File: src/rtl/ring_counter_gen.sv
// Shift-register sequence counter: one-hot ring or Johnson, bidirectional,
// with load-by-step-index, step index output, wrap pulse and sticky load fault.
module ring_counter_gen #(
  parameter  int N  = 4,
  localparam int PW = $clog2(2*N)
) (
  input  logic          Clock,
  input  logic          Reset,
  input  logic          En,
  input  logic          Mode,
  input  logic          Dir,
  input  logic          Load,
  input  logic [PW-1:0] LoadPos,
  output logic [N-1:0]  q,
  output logic [PW-1:0] pos,
  output logic          wrap,
  output logic          fault
);

  logic          mode_q;
  logic [N-1:0]  q_n;
  logic [PW-1:0] pos_n;
  logic          wrap_n, fault_n, mode_n;
  logic [PW:0]   mod_m, last;
  logic          at_last, at_zero;

  // Step k pattern: ring = one-hot bit k; Johnson = low k bits set up to N,
  // then the top 2N-k bits set (equivalently bits k-N..N-1).
  function automatic logic [N-1:0] pattern(input logic m, input logic [PW-1:0] k);
    logic [N-1:0] p;
    p = '0;
    for (int i = 0; i < N; i++) begin
      if (!m)                 p[i] = (i == int'(k));
      else if (int'(k) <= N)  p[i] = (i < int'(k));
      else                    p[i] = (i >= int'(k) - N);
    end
    return p;
  endfunction

  assign mod_m   = mode_q ? (PW+1)'(2*N) : (PW+1)'(N);
  assign last    = mod_m - (PW+1)'(1);
  assign at_last = ({1'b0, pos} == last);
  assign at_zero = (pos == '0);

  always_comb begin
    q_n     = q;
    pos_n   = pos;
    wrap_n  = 1'b0;
    fault_n = fault;
    mode_n  = mode_q;
    if (Mode != mode_q) begin
      q_n    = pattern(Mode, PW'(0));
      pos_n  = '0;
      mode_n = Mode;
    end else if (Load) begin
      if ({1'b0, LoadPos} < mod_m) begin
        q_n   = pattern(mode_q, LoadPos);
        pos_n = LoadPos;
      end else begin
        fault_n = 1'b1;
      end
    end else if (En) begin
      if (!Dir) begin
        q_n    = mode_q ? {q[N-2:0], ~q[N-1]} : {q[N-2:0], q[N-1]};
        pos_n  = at_last ? '0 : pos + PW'(1);
        wrap_n = at_last;
      end else begin
        q_n    = mode_q ? {~q[0], q[N-1:1]} : {q[0], q[N-1:1]};
        pos_n  = at_zero ? last[PW-1:0] : pos - PW'(1);
        wrap_n = at_zero;
      end
    end
  end

  always_ff @(posedge Clock) begin
    if (Reset) begin
      q      <= pattern(Mode, PW'(0));
      pos    <= '0;
      wrap   <= 1'b0;
      fault  <= 1'b0;
      mode_q <= Mode;
    end else begin
      q      <= q_n;
      pos    <= pos_n;
      wrap   <= wrap_n;
      fault  <= fault_n;
      mode_q <= mode_n;
    end
  end

endmodule

File: config.mk
export PLATFORM = asap7
export DESIGN_NAME = ring_counter_gen
export DESIGN_NICKNAME = d
export VERILOG_FILES = /design/src/rtl/ring_counter_gen.sv
export SDC_FILE = /design/constraint.sdc
export NUM_CORES = 1
export LEC_CHECK = 0
export ABC_AREA = 0
export BUFFER_PORTS_ARGS = -buffer_cell BUFx2_ASAP7_75t_R
export CAP_MARGIN = 20
export CORE_MARGIN = 1
export CORE_UTILIZATION = 45
export CORNER = BC
export CTS_CLUSTER_DIAMETER = 20
export DETAILED_ROUTE_END_ITERATION = 7
export PLACE_DENSITY = 0.68
export SYNTH_ARGS = -nofsm -noshare
export SYNTH_HDL_FRONTEND = slang
export SYNTH_SLANG_ARGS = --single-unit
export TNS_END_PERCENT = 100
File: constraint.sdc
# times in ps, capacitances in fF
create_clock -name Clock -period 470 [get_ports Clock]
set_input_delay 94 -clock Clock [delete_from_list [all_inputs] [get_ports Clock]]
set_output_delay 94 -clock Clock [all_outputs]
set_load 3 [all_outputs]
==> results.txt, run 1 <==
The half-perimeter wire length of the detailed placement result was 183 um. The maximum achievable frequency came out at 4600 MHz. At the pin with the least slew margin, the transition time is 111 ps.

At the end of the flow the core is filled with cells to 53.9%. The number of nets in the synthesized netlist is 116. STA puts the critical path data required time at 376 ps. For this design, the CTS-stage hold fixing added 0 buffers. After layout, the minimum clock period comes to 218 ps. After routing, the total negative slack on setup checks comes to 0 ps. Global routing used 5.82% of the available tracks across all layers.

The average instance in the mapped netlist occupies 0.116 sq um. For the distinct cell type count after synthesis, the log shows 26. TritonCTS built the clock tree. The worst setup path is launched from a register. Global routing used 14.2% of the available M2 tracks.

The routed layout has 1011 vias. The overall routed net length is 241 um. The placed instance count is 156. Dividing the detail-routed wire length by the instance count gives 1.52 um.

The cell area after layout is 14.3 sq um. CTS placed an instance of BUFx2_ASAP7_75t_R at the clock tree root. The cell area that synthesis handed to floorplanning was 12.5 sq um. For the area inside the core boundary, the log shows 26.6 sq um.

The class of the most critical setup path is register to output pin. The register clock-pin slew on the reported worst setup and hold paths is 13 ps. Initial cell density of the core: 46.8%. Once placement finished, the instance area stood at 14.1 sq um. Of the total synthesized cell area, the portion taken by full adders, half adders and majority gates is 0%. The die boundary height came out at 7.26 um.

The number of gates resized after CTS was 0. The relative area change from synthesis to final layout works out to 15.2%. Most utilized layer in the global route result: M2.

The per-cell via count in the routed design is 6.36. For this run, the register share of the synthesized area comes to 23.4%. At the end of routability-driven placement, the weighted congestion stood at 0.476. The number of global-route vias before repair is 903, and the source-to-sink clock delay at the later pin of the worst-skew pair is 28 ps. For this run, the post-layout net count is 132. The routed design uses 24 um of M4 wire. Length of the first detailed-routing pass in iterations: 2. The count of buffers added on input and output ports is 17. The run gives 0 as the post-route DRC violation count. The total design power is 0.0000916 W.

The floorplan step defined a die boundary enclosing 52.7 sq um. The maximum level of the CTS H-tree was 1; the die outline width was 7.26 um. Summed over all layers, the global routing overflow is 0. Setup repair after global routing left no endpoint under its margin. Sum of routed wire segments on M2: 100 um. For the maximum vdd drop, the log shows 2590 uV.

Counting the fill cells in the layout gives 157. The synthesized netlist devotes 10.4% of its cell area to XOR and XNOR gates. The initialized floorplan defines 19 standard-cell rows.

The flow ran to the end, and the final reports show no timing, DRC or antenna violations. The tools report the maximum buffer depth of the clock tree as 2. Dividing total power by cell area gives a power density of 6380 mW/mm^2. In this run the worst path has a maximum fanout of 6. For this run, the number of standard cells in the final layout without fillers is 159. The number of warning messages in the yosys log came out at 1. For this run, global-route usage on M3 was measured as 9.99%. The max-slew violation total from the final report was 0; the leakage power total was 8.85 nW.

For the count of final setup violators, the log shows 0. In this run the worst hold path is classified as register to register. The I/O pin count was 18; the flip-flop and latch count after synthesis was 10. The maximum number of pins on one net before global-route repair came out at 17. The number of DRC violations after detailed-routing iteration 0 was 35; the number of sinks handled by clock tree synthesis was 10. Measured against its own limit, the worst slew margin works out to 65.4%. The post-route clock period utilization was 46.3%.

Synthesis produced 107 cells. The logs give 0 for the hold violation count in the final report and 0 for the antenna diode instance count. The wire length of the first global-routing pass was 383 um; the ratio of cells with drive above 1 in the final layout was 43.0%. After synthesis, the largest family of logic cells by area is compound AO/OA/AOI/OAI gates.

In this run the post-CTS setup repair buffer count came out at 0. For the final database, setup skew stands at 1.41 ps. In this run the remaining antenna-violating nets after routing total 0. The synthesized netlist devotes 32.3% of its cell area to compound gates. In the detailed route, the total length drawn on M3 is 103 um. Global routing used 1.79% of the available M4 tracks.

The type of element capturing the critical path was an output pin. Of the total synthesized cell area, the portion taken by AND, OR, NAND and NOR gates is 22.6%. For the number of maximum-capacitance constraint violations, the log shows 0.

The number of buffers created by CTS was 3; the data arrival at the endpoint of the critical path was 124 ps.
[cells by family (layout without fill, tap and decap cells)]
kind of cell    after synthesis  after routing
xor+xnor                      8              8
compound gates               37             37
buf+inv                      22             36
simple gates                 30             30
flops                        10             10
[path summary, 6_finish.rpt]
kind                                           from                   to  slack, ps  depth (start not counted)
worst max register to register     mode_q$_DFFE_PP_  pos[2]$_SDFFE_PP0P_        273                          4
worst min-delay path             fault$_SDFFE_PP0P_   fault$_SDFFE_PP0P_         47                          2
worst min register to register   fault$_SDFFE_PP0P_   fault$_SDFFE_PP0P_         47                          2
worst max-delay path            pos[0]$_SDFFE_PP0P_               pos[0]        252                          2
[stage by stage]
stage	hold slack [ps]	setup WS [ps]
after global placement	46.2	232
after detailed placement	46.2	229
final	46.7	252
after CTS	46.7	252
after global routing	48.8	247
after floorplan	46.6	259
[placed cells by master, fill, tap and decap left out, drive strengths merged, types with 2 or more instances in the layout]
master | synthesis | layout
AND2 | 6 | 6
NOR2 | 3 | 3
XNOR2 | 7 | 7
DFFHQN | 10 | 10
INV | 16 | 16
OA211 | 9 | 9
AND3 | 4 | 4
AOI21 | 3 | 3
OAI21 | 5 | 5
OR3 | 5 | 5
AND4 | 3 | 3
AO32 | 3 | 3
NAND2 | 7 | 7
BUF | 6 | 20
AO21 | 8 | 8
OA21 | 7 | 7
OR4 | 2 | 2
[cell type report]
type                            count  area (sq um)  share of cell area [%]
Sequential cell                    10          2.92                    20.3
Tap cell                           38          1.11                    7.72
Multi-Input combinational cell     75          8.14                    56.7
Clock buffer                        3         0.219                    1.52
Inverter                           16         0.729                    5.08
Timing Repair Buffer               17          1.24                    8.64
[report_power, final]
part | internal [W] | leakage [nW] | switching (W)
clock | 0.00000860 | 0.130 | 0.0000103
combinational | 0.0000182 | 7.11 | 0.0000161
sequential | 0.0000349 | 1.61 | 0.00000340
[critical path, cell delays in order, from the launching register on]
cell                  delay (ps)
DFFHQNx1_ASAP7_75t_R          50
INVx1_ASAP7_75t_R             23
BUFx2_ASAP7_75t_R             22
[flip-flops by register name, indices dropped and copies added, names as in the netlist]
register	count
mode_q	1
wrap	1
pos	3
q	4
fault	1
[synth_stat cells, drive strengths merged]
| library cell | count | area share [%] |
|---|---|---|
| NAND2 | 7 | 4.9 |
| DFFHQN | 10 | 23 |
| AND4 | 3 | 2.5 |
| AO221 | 1 | 1.2 |
| AO32 | 3 | 2.8 |
| OA211 | 9 | 8.4 |
| NOR2 | 3 | 2.6 |
| BUF | 6 | 5.4 |
| INV | 16 | 5.9 |
| AO22 | 1 | 1.1 |
| AND3 | 4 | 2.8 |
| OR3 | 5 | 3.5 |
| AOI21 | 3 | 2.8 |
| OAI21 | 5 | 4.7 |
| XNOR2 | 7 | 9.1 |
| OR4 | 2 | 1.6 |
| OA21 | 7 | 5.7 |
| AND2 | 6 | 4.7 |
| XOR2 | 1 | 1.3 |
| AO21 | 8 | 5.6 |
[metal layers]
layer | part of all wire (%) | up-vias
M1 | - | 399
M2 | 41 | 522
M3 | 43 | 78
M4 | 10 | 12
M5 | 5.0 | 0
M6 | 0 | 0
M7 | 0 | -
(Power assumes the default switching activity.)
==> run 2, diff against run 1 <==
--- a/config.mk
+++ b/config.mk
@@ -5,7 +5,7 @@
 export SDC_FILE = /design/constraint.sdc
 export NUM_CORES = 1
 export LEC_CHECK = 0
-export ABC_AREA = 0
+export ABC_AREA = 1
 export BUFFER_PORTS_ARGS = -buffer_cell BUFx2_ASAP7_75t_R
 export CAP_MARGIN = 20
 export CORE_MARGIN = 1
==> constraint.sdc (replaced) <==
# times in ps, capacitances in fF
create_clock -name Clock -period 220 [get_ports Clock]
set_input_delay 44 -clock Clock [delete_from_list [all_inputs] [get_ports Clock]]
set_output_delay 44 -clock Clock [all_outputs]
set_load 3 [all_outputs]
==> run 2 against run 1 <==
Compared with the run above: power increased by 110%; cell count increased by 6.9%; via count decreased by 4.6%; sequential share of layout area decreased by 0.64 points; register-to-register slack got worse by 220 ps; sequential cell count unchanged; hold slack got worse by 30 ps; synthesized cell count increased by 7.5%; critical path type is now register to register; critical endpoint is now pos[0]$_SDFFE_PP0P_; largest cell class unchanged; highest routed layer unchanged.
==> results.txt, run 2 <==
The buffer and inverter count on the worst path came out at 2. The critical path goes through INVx6, OAI21x1, AND2x4, INVx5, NOR2x2, NAND2x1, OAI21x1. After routing the design area is 14.8 sq um. The sequential cells in the finished layout cover a total of 2.92 sq um. Clock-pin slew was measured on the worst setup and hold paths at 13 ps. The logs give 0 for the max-slew violation total from the final report and 0 for the post-route DRC violation count. In the layout the commonest cells are 20 x INVx1_ASAP7_75t_R, 20 x BUFx2_ASAP7_75t_R, 16 x NAND2x1_ASAP7_75t_R, 15 x NOR2x1_ASAP7_75t_R. For this design the ratio of total power to cell area is 12700 mW/mm^2.

The layout net count was 143; the synthesized area per cell was 0.110 sq um. The delay of the slowest critical-path stage came out at 62 ps. Flip-flop and latch count after synthesis: 10. The kind of start point of the critical path was a register. The tools report the type of element capturing the critical path as a register. In this run the cell area of the synthesized design comes to 12.6 sq um. In the final layout, the multi-input gates occupy 8.09 sq um. Setup violations remaining at the end of the flow were counted as 0. The antenna diode instance count was 0.

The tools report the root cell of the clock tree as BUFx2_ASAP7_75t_R. Final hold analysis gives a worst-case slack of 16.4 ps. Among cell families on the critical path, the largest total delay comes from flip-flops. The number of maximum-capacitance constraint violations is 0.

Ranked by flip-flop count, first place goes to q. Across the VDD grid, the largest voltage drop is 5540 uV. Per-cell via count in the routed design: 5.67. The cell type with the highest aggregate area in the netlist was DFFHQNx1_ASAP7_75t_R. The slowest stage of the critical path belongs to the cell DFFHQNx1_ASAP7_75t_R. The die is 7.29 um tall. The tools report the final core utilization as 55.1%. Derived from the worst setup path, the maximum achievable clock frequency is 5990 MHz. In this run the static leakage power is 8.18 nW. The final layout contains routed wiring with a total length of 230 um. The floorplan has 19 rows. The final weighted congestion in routability-driven placement is 0.470, and the top-area cell type share of the netlist area is 23.1%. The number of warning messages in the yosys log is 1, and the overall overflow remaining after global route is 0.

Clock tree synthesis found a total of 10 sinks. Summed over all failing endpoints, the final setup total negative slack is 0 ps. For this block, the initial DRC count from the detailed router was 11. Global routing used 2.03% of the available M4 tracks. The launch point of the worst reg-to-reg path was mode_q$_DFFE_PP_.

Relative to the synthesized area, the layout overhead comes to 17.6%. The wire length of the first global-routing pass is 404 um, and the maximum fanout encountered on the critical timing path is 8. The tools report the number of buffers created by CTS as 3.

M2 is the most crowded layer. Once the clock tree was built, the resizer swapped 0 gates to a different size. The number of filler instances in the final layout came out at 151. The shortest period the worst path allows is 167 ps. Buffers inserted to repair hold after CTS numbered 0. The remaining max-slew budget at the tightest pin is 79.8%, and the count of port buffers added during placement is 17.

The synthesized netlist contains 24 unique library cells. Global routing used 6.11% of the available tracks. The via count is 964. Sorting the synthesized cells by area gives the leading types as DFFHQNx1_ASAP7_75t_R 23%, NAND2x1_ASAP7_75t_R 11%, NOR2x1_ASAP7_75t_R 10%. For the length of the first detailed-routing pass in iterations, the log shows 2. TritonCTS built the clock tree.

In the synthesized netlist the async set-or-reset flop fraction comes to 0%. Of the cells placed in the final design, the portion with a size suffix greater than 1 is 27.3%. INVx1_ASAP7_75t_R is the most common cell in the netlist. The slew of the pin with the lowest slew margin works out to 64.7 ps. The dominant synthesized flop cell was DFFHQNx1_ASAP7_75t_R.

In the final layout, the registers with the most flip-flops are q x4, pos x3. The global routing M2 resource utilization came out at 13.6%. Critical path startpoint: mode_q$_DFFE_PP_. Setup repair after global routing left no endpoint under its margin.

The number of flip-flops in the largest register was 4; the maximum buffer depth of the clock tree was 2. The HPWL after detailed placement is 202 um. In the global route stage, M3 resource usage came out at 11.7%. For the initial cell density of the core, the log shows 46.9%. The slack of the worst reg-to-reg path came out at 53 ps. The hold violation count in the final report is 0, and the number of global-route vias before repair is 934. The maximum level of the CTS H-tree was 1; the net count after synthesis was 124. The run finished with clean final reports. The average wire per cell in the routed design came out at 1.35 um. The maximum number of pins on one net before global-route repair came out at 10. The launch instance of the worst min-delay path is Mode.

Post-synthesis instance total: 115. The sequential share of the synthesized area came out at 23.1%. Once the clock tree was built, the setup fixing pass inserted 0 buffers. After synthesis, the most frequently instantiated cells are 20 x INVx1_ASAP7_75t_R, 16 x NAND2x1_ASAP7_75t_R, 15 x NOR2x1_ASAP7_75t_R. The cell repeated most along the worst path is OAI21x1_ASAP7_75t_R.

The cell area after placement was 14.6 sq um. In this run the standard cell core region covers 26.9 sq um. In this run the worst hold path is classified as input pin to register. Final antenna-violating net count: 0. For the worst-skew pair, the clock arrives at the later sink with an insertion delay of 28 ps. In the finished design, the share of the clock period the worst path needs comes to 75.9%. For the worst setup path, the data arrival time is 187 ps. The floorplan step defined a die boundary enclosing 53.1 sq um. From left edge to right edge, the die measures 7.29 um. Required arrival time at the worst endpoint: 240 ps. Pin placement for this block handled 18 I/O pins.

The critical path is of the register to register type. The setup skew after layout was 1.39 ps.
## run 2: layer usage
metal	wire length (um)	share of wire (%)
M2	91	40
M3	113	49
M4	16	7.0
M5	8	3.5
M6	0	0
M7	0	0
## run 2: final timing paths
path                    endpoint  cells after the start
max reg2reg  pos[0]$_SDFFE_PP0P_                      7
max          pos[0]$_SDFFE_PP0P_                      7
min reg2reg    q[2]$_SDFFE_PP0P_                      2
min             mode_q$_DFFE_PP_                      1
## run 2: kinds of logic after synthesis
family                 count (synthesis)  synth area share (%)
flip-flops                            10                  23.1
AND/OR/NAND/NOR                       39                  28.8
buffers and inverters                 27                  12.6
AO/OA/AOI/OAI                         37                  32.9
XOR/XNOR                               2                  2.55
## run 2: stage by stage
step | power, W | setup slack [ps] | std cells
after detailed placement | 0.000150 | 46.1 | 167
after floorplan | 0.000138 | 68.6 | 115
after global routing | 0.000195 | 45.8 | 170
after global placement | 0.000150 | 49.2 | 167
after CTS | 0.000189 | 53.0 | 170
final | 0.000188 | 53.1 | 170
## run 2: cell type report
type | instances | area share (%)
Multi-Input combinational cell | 78 | 54.6
Sequential cell | 10 | 19.7
Timing Repair Buffer | 18 | 8.96
Inverter | 23 | 7.78
Tap cell | 38 | 7.48
Clock buffer | 3 | 1.48
## run 2: worst reg2reg max path, stage delays in order (launching register included)
cell and delay, ps:
DFFHQNx1_ASAP7_75t_R 62, INVx6_ASAP7_75t_R 16, OAI21x1_ASAP7_75t_R 22, AND2x4_ASAP7_75t_R 23, INVx5_ASAP7_75t_R 8, NOR2x2_ASAP7_75t_R 11
NAND2x1_ASAP7_75t_R 10, OAI21x1_ASAP7_75t_R 6
## run 2: power by group
part	total [W]	internal [W]	switching [W]	leakage, nW
logic	0.0000692	0.0000275	0.0000416	6.43
registers	0.0000783	0.0000739	0.00000448	1.61
clock network	0.0000408	0.0000184	0.0000224	0.130
==> run 3, diff against run 2 <==
==> constraint.sdc (replaced) <==
# times in ps, capacitances in fF
create_clock -name Clock -period 164 [get_ports Clock]
set_input_delay 32.8 -clock Clock [delete_from_list [all_inputs] [get_ports Clock]]
set_output_delay 32.8 -clock Clock [all_outputs]
set_load 3 [all_outputs]
==> run 3 against run 2 <==
Compared with the run above: register-to-register slack got worse by 45 ps; first-iteration DRC count increased to 4.3 times the previous value; cell count increased by 3.5%; design area increased by 3.7%; clock-buffer cell count increased by 1; combinational power increased by 40%; non-clock buffer count increased by 5; routed wire length increased by 2.2%; power increased by 46%; core utilization increased by 2.1 points; sequential cell count unchanged; global-route usage increased by 0.18 points; critical path type unchanged; critical endpoint unchanged; largest power group unchanged.
==> results.txt, run 3 (synthesized netlist as in run 2, its figures left out) <==
The maximum number of pins on one net before global-route repair is 8, and the layout net count is 148. The per-cell via count in the routed design was 5.34; the half-perimeter wire length of the detailed placement result was 205 um. Clock tree synthesis found a total of 10 sinks.

For the setup skew after layout, the log shows 1.21 ps. More flip-flops sit in one register than any other, and that register is q. Count of final setup violators: 0. The worst setup path is of the register to register kind.

Counting the buffers created by CTS gives 3. Relative to the synthesized area, the layout overhead comes to 22.0%. The number of setup buffers added after CTS is 0. After detailed routing, the total wire length is 235 um.

The tools report the reg-to-reg critical path endpoint as pos[0]$_SDFFE_PP0P_. The register clock-pin slew on the reported worst setup and hold paths was 15 ps. Dividing the detail-routed wire length by the instance count gives 1.34 um. The number of DRC violations after detailed-routing iteration 0 was 47. Worst min-delay path category: input pin to register. The tools report the hold violation count in the final report as 0. The core region is 26.9 sq um. The logs give 172 for the placed instance count and 2 for the maximum buffer depth of the clock tree. The tools report the I/O pin count as 18. Summed over all layers, the global routing overflow is 0.

CTS placed an instance of BUFx2_ASAP7_75t_R at the clock tree root. The worst reg-to-reg path cell count was 5. The total routing resource utilization after global routing came out at 6.29%.

In the layout the commonest cells are 20 x INVx1_ASAP7_75t_R, 20 x BUFx2_ASAP7_75t_R, 16 x NAND2x1_ASAP7_75t_R, 15 x NOR2x1_ASAP7_75t_R. The type of element capturing the critical path was a register. For this design the ratio of total power to cell area is 17900 mW/mm^2. STA puts the critical path data required time at 185 ps. In this run the core area contains 19 standard-cell rows.

The die is 7.29 um wide. The flow ran to the end, and the final reports show no timing, DRC or antenna violations. For the worst-skew pair, the clock arrives at the later sink with an insertion delay of 29 ps. Total negative slack: 0 ps.

The remaining max-slew budget at the tightest pin was 84.1%; the maximum fanout encountered on the critical timing path was 7. For the number of global-route vias before repair, the log shows 972. Kind of start point of the critical path: a register. The repair_antennas step left the layout with diodes totalling 0. TritonCTS built the clock tree. The ratio of cells with drive above 1 in the final layout is 30.4%, and the max-slew violation total from the final report is 0. The critical path startpoint is mode_q$_DFFE_PP_.

For flop-to-flop paths, the worst setup slack is 8 ps. In the routed design, unresolved DRC markers number 0. The maximum level of the CTS H-tree is 1, and the leakage power total is 8.62 nW. For the worst setup path, the data arrival time is 177 ps. The routed layout has 940 vias. The critical path ends at pos[0]$_SDFFE_PP0P_. The final weighted congestion in routability-driven placement came out at 0.468. The launch instance of the worst min-delay path is Mode. The cell depth of the worst min-delay path was 1.

The number of hold buffers added after CTS was 0. The worst-case IR drop observed on VDD is 6710 uV. The count of non-filler cells in the finished layout is 176. The startpoint identified for the worst register-to-register timing path is mode_q$_DFFE_PP_.

Post-route clock period utilization: 95.0%. For the pin with the worst max-slew slack, the measured transition is 51.0 ps. The shortest period the worst path allows is 156 ps.

The count of port buffers added during placement works out to 17. Setup slack closes at 8.27 ps. Setup repair after global routing left no endpoint under its margin.

The tools report the setup slack at placement as 5.88 ps. Before antenna repair, the detailed router went through 3 iterations. The die covers 53.1 sq um.

Derived from the worst setup path, the maximum achievable clock frequency is 6420 MHz. The wire length of the first global-routing pass was 412 um; the number of flip-flops in the largest register was 4. The largest registers in the layout are q x4, pos x3. For this configuration, the core starts out at a cell density of 46.9%.

Final antenna-violating net count: 0. In this run the vertical extent of the chip is 7.29 um. The tool flagged a number of max-cap violations equal to 0.

Post-CTS repair changed the size of 0 cells.
[run 3: how the worst min path moves through the flow]
stage	endpoint	slack, ps
6_report	mode_q$_DFFE_PP_	4
5_1_grt	mode_q$_DFFE_PP_	1
4_1_cts	mode_q$_DFFE_PP_	4
3_5_place_dp	mode_q$_DFFE_PP_	37
3_3_place_gp	mode_q$_DFFE_PP_	37
2_1_floorplan	mode_q$_DFFE_PP_	34
[run 3: power breakdown]
| group | leakage, nW | internal, W | total, W | switching, W |
|---|---|---|---|---|
| combinational | 6.79 | 0.0000400 | 0.0000971 | 0.0000571 |
| clock | 0.217 | 0.0000392 | 0.0000739 | 0.0000348 |
| sequential | 1.61 | 0.0000989 | 0.000104 | 0.00000557 |
[run 3: worst max-delay path, stage by stage (launching register included)]
cell and delay (ps):
DFFHQNx1_ASAP7_75t_R 55, OA21x2_ASAP7_75t_R 26, OAI21x1_ASAP7_75t_R 22, INVx1_ASAP7_75t_R 17, NAND2x1_ASAP7_75t_R 14, OAI21x1_ASAP7_75t_R 11
[run 3: layer usage]
| layer | wire [um] | global-route usage (%) |
|---|---|---|
| M2 | 90 | 13.7 |
| M3 | 112 | 12.3 |
| M4 | 20 | 1.62 |
| M5 | 12 | 3.24 |
| M6 | 0 | 0 |
| M7 | 0 | 0 |
[run 3: through the flow]
step / hold WS (ps) / total power (W) / instance area [sq um] / util (%)
2_1_floorplan: 34.4 / 0.000185 / 12.6 / -
3_3_place_gp: 36.9 / 0.000205 / 15.0 / 55.9
3_5_place_dp: 37.1 / 0.000205 / 15.0 / 55.9
4_1_cts: 3.66 / 0.000277 / 15.4 / 57.2
5_1_grt: 1.32 / 0.000286 / 15.4 / 57.2
6_report: 4.20 / 0.000276 / 15.4 / 57.2
[run 3: final cells by class]
| class | instances | area, sq um |
|---|---|---|
| multi-input cells | 78 | 8.09 |
| repair buffers | 23 | 1.76 |
| well taps | 38 | 1.11 |
| clock buffers | 4 | 0.335 |
| inverters | 23 | 1.15 |
| fillers | 165 | 11.5 |
| flip-flops and latches | 10 | 2.92 |
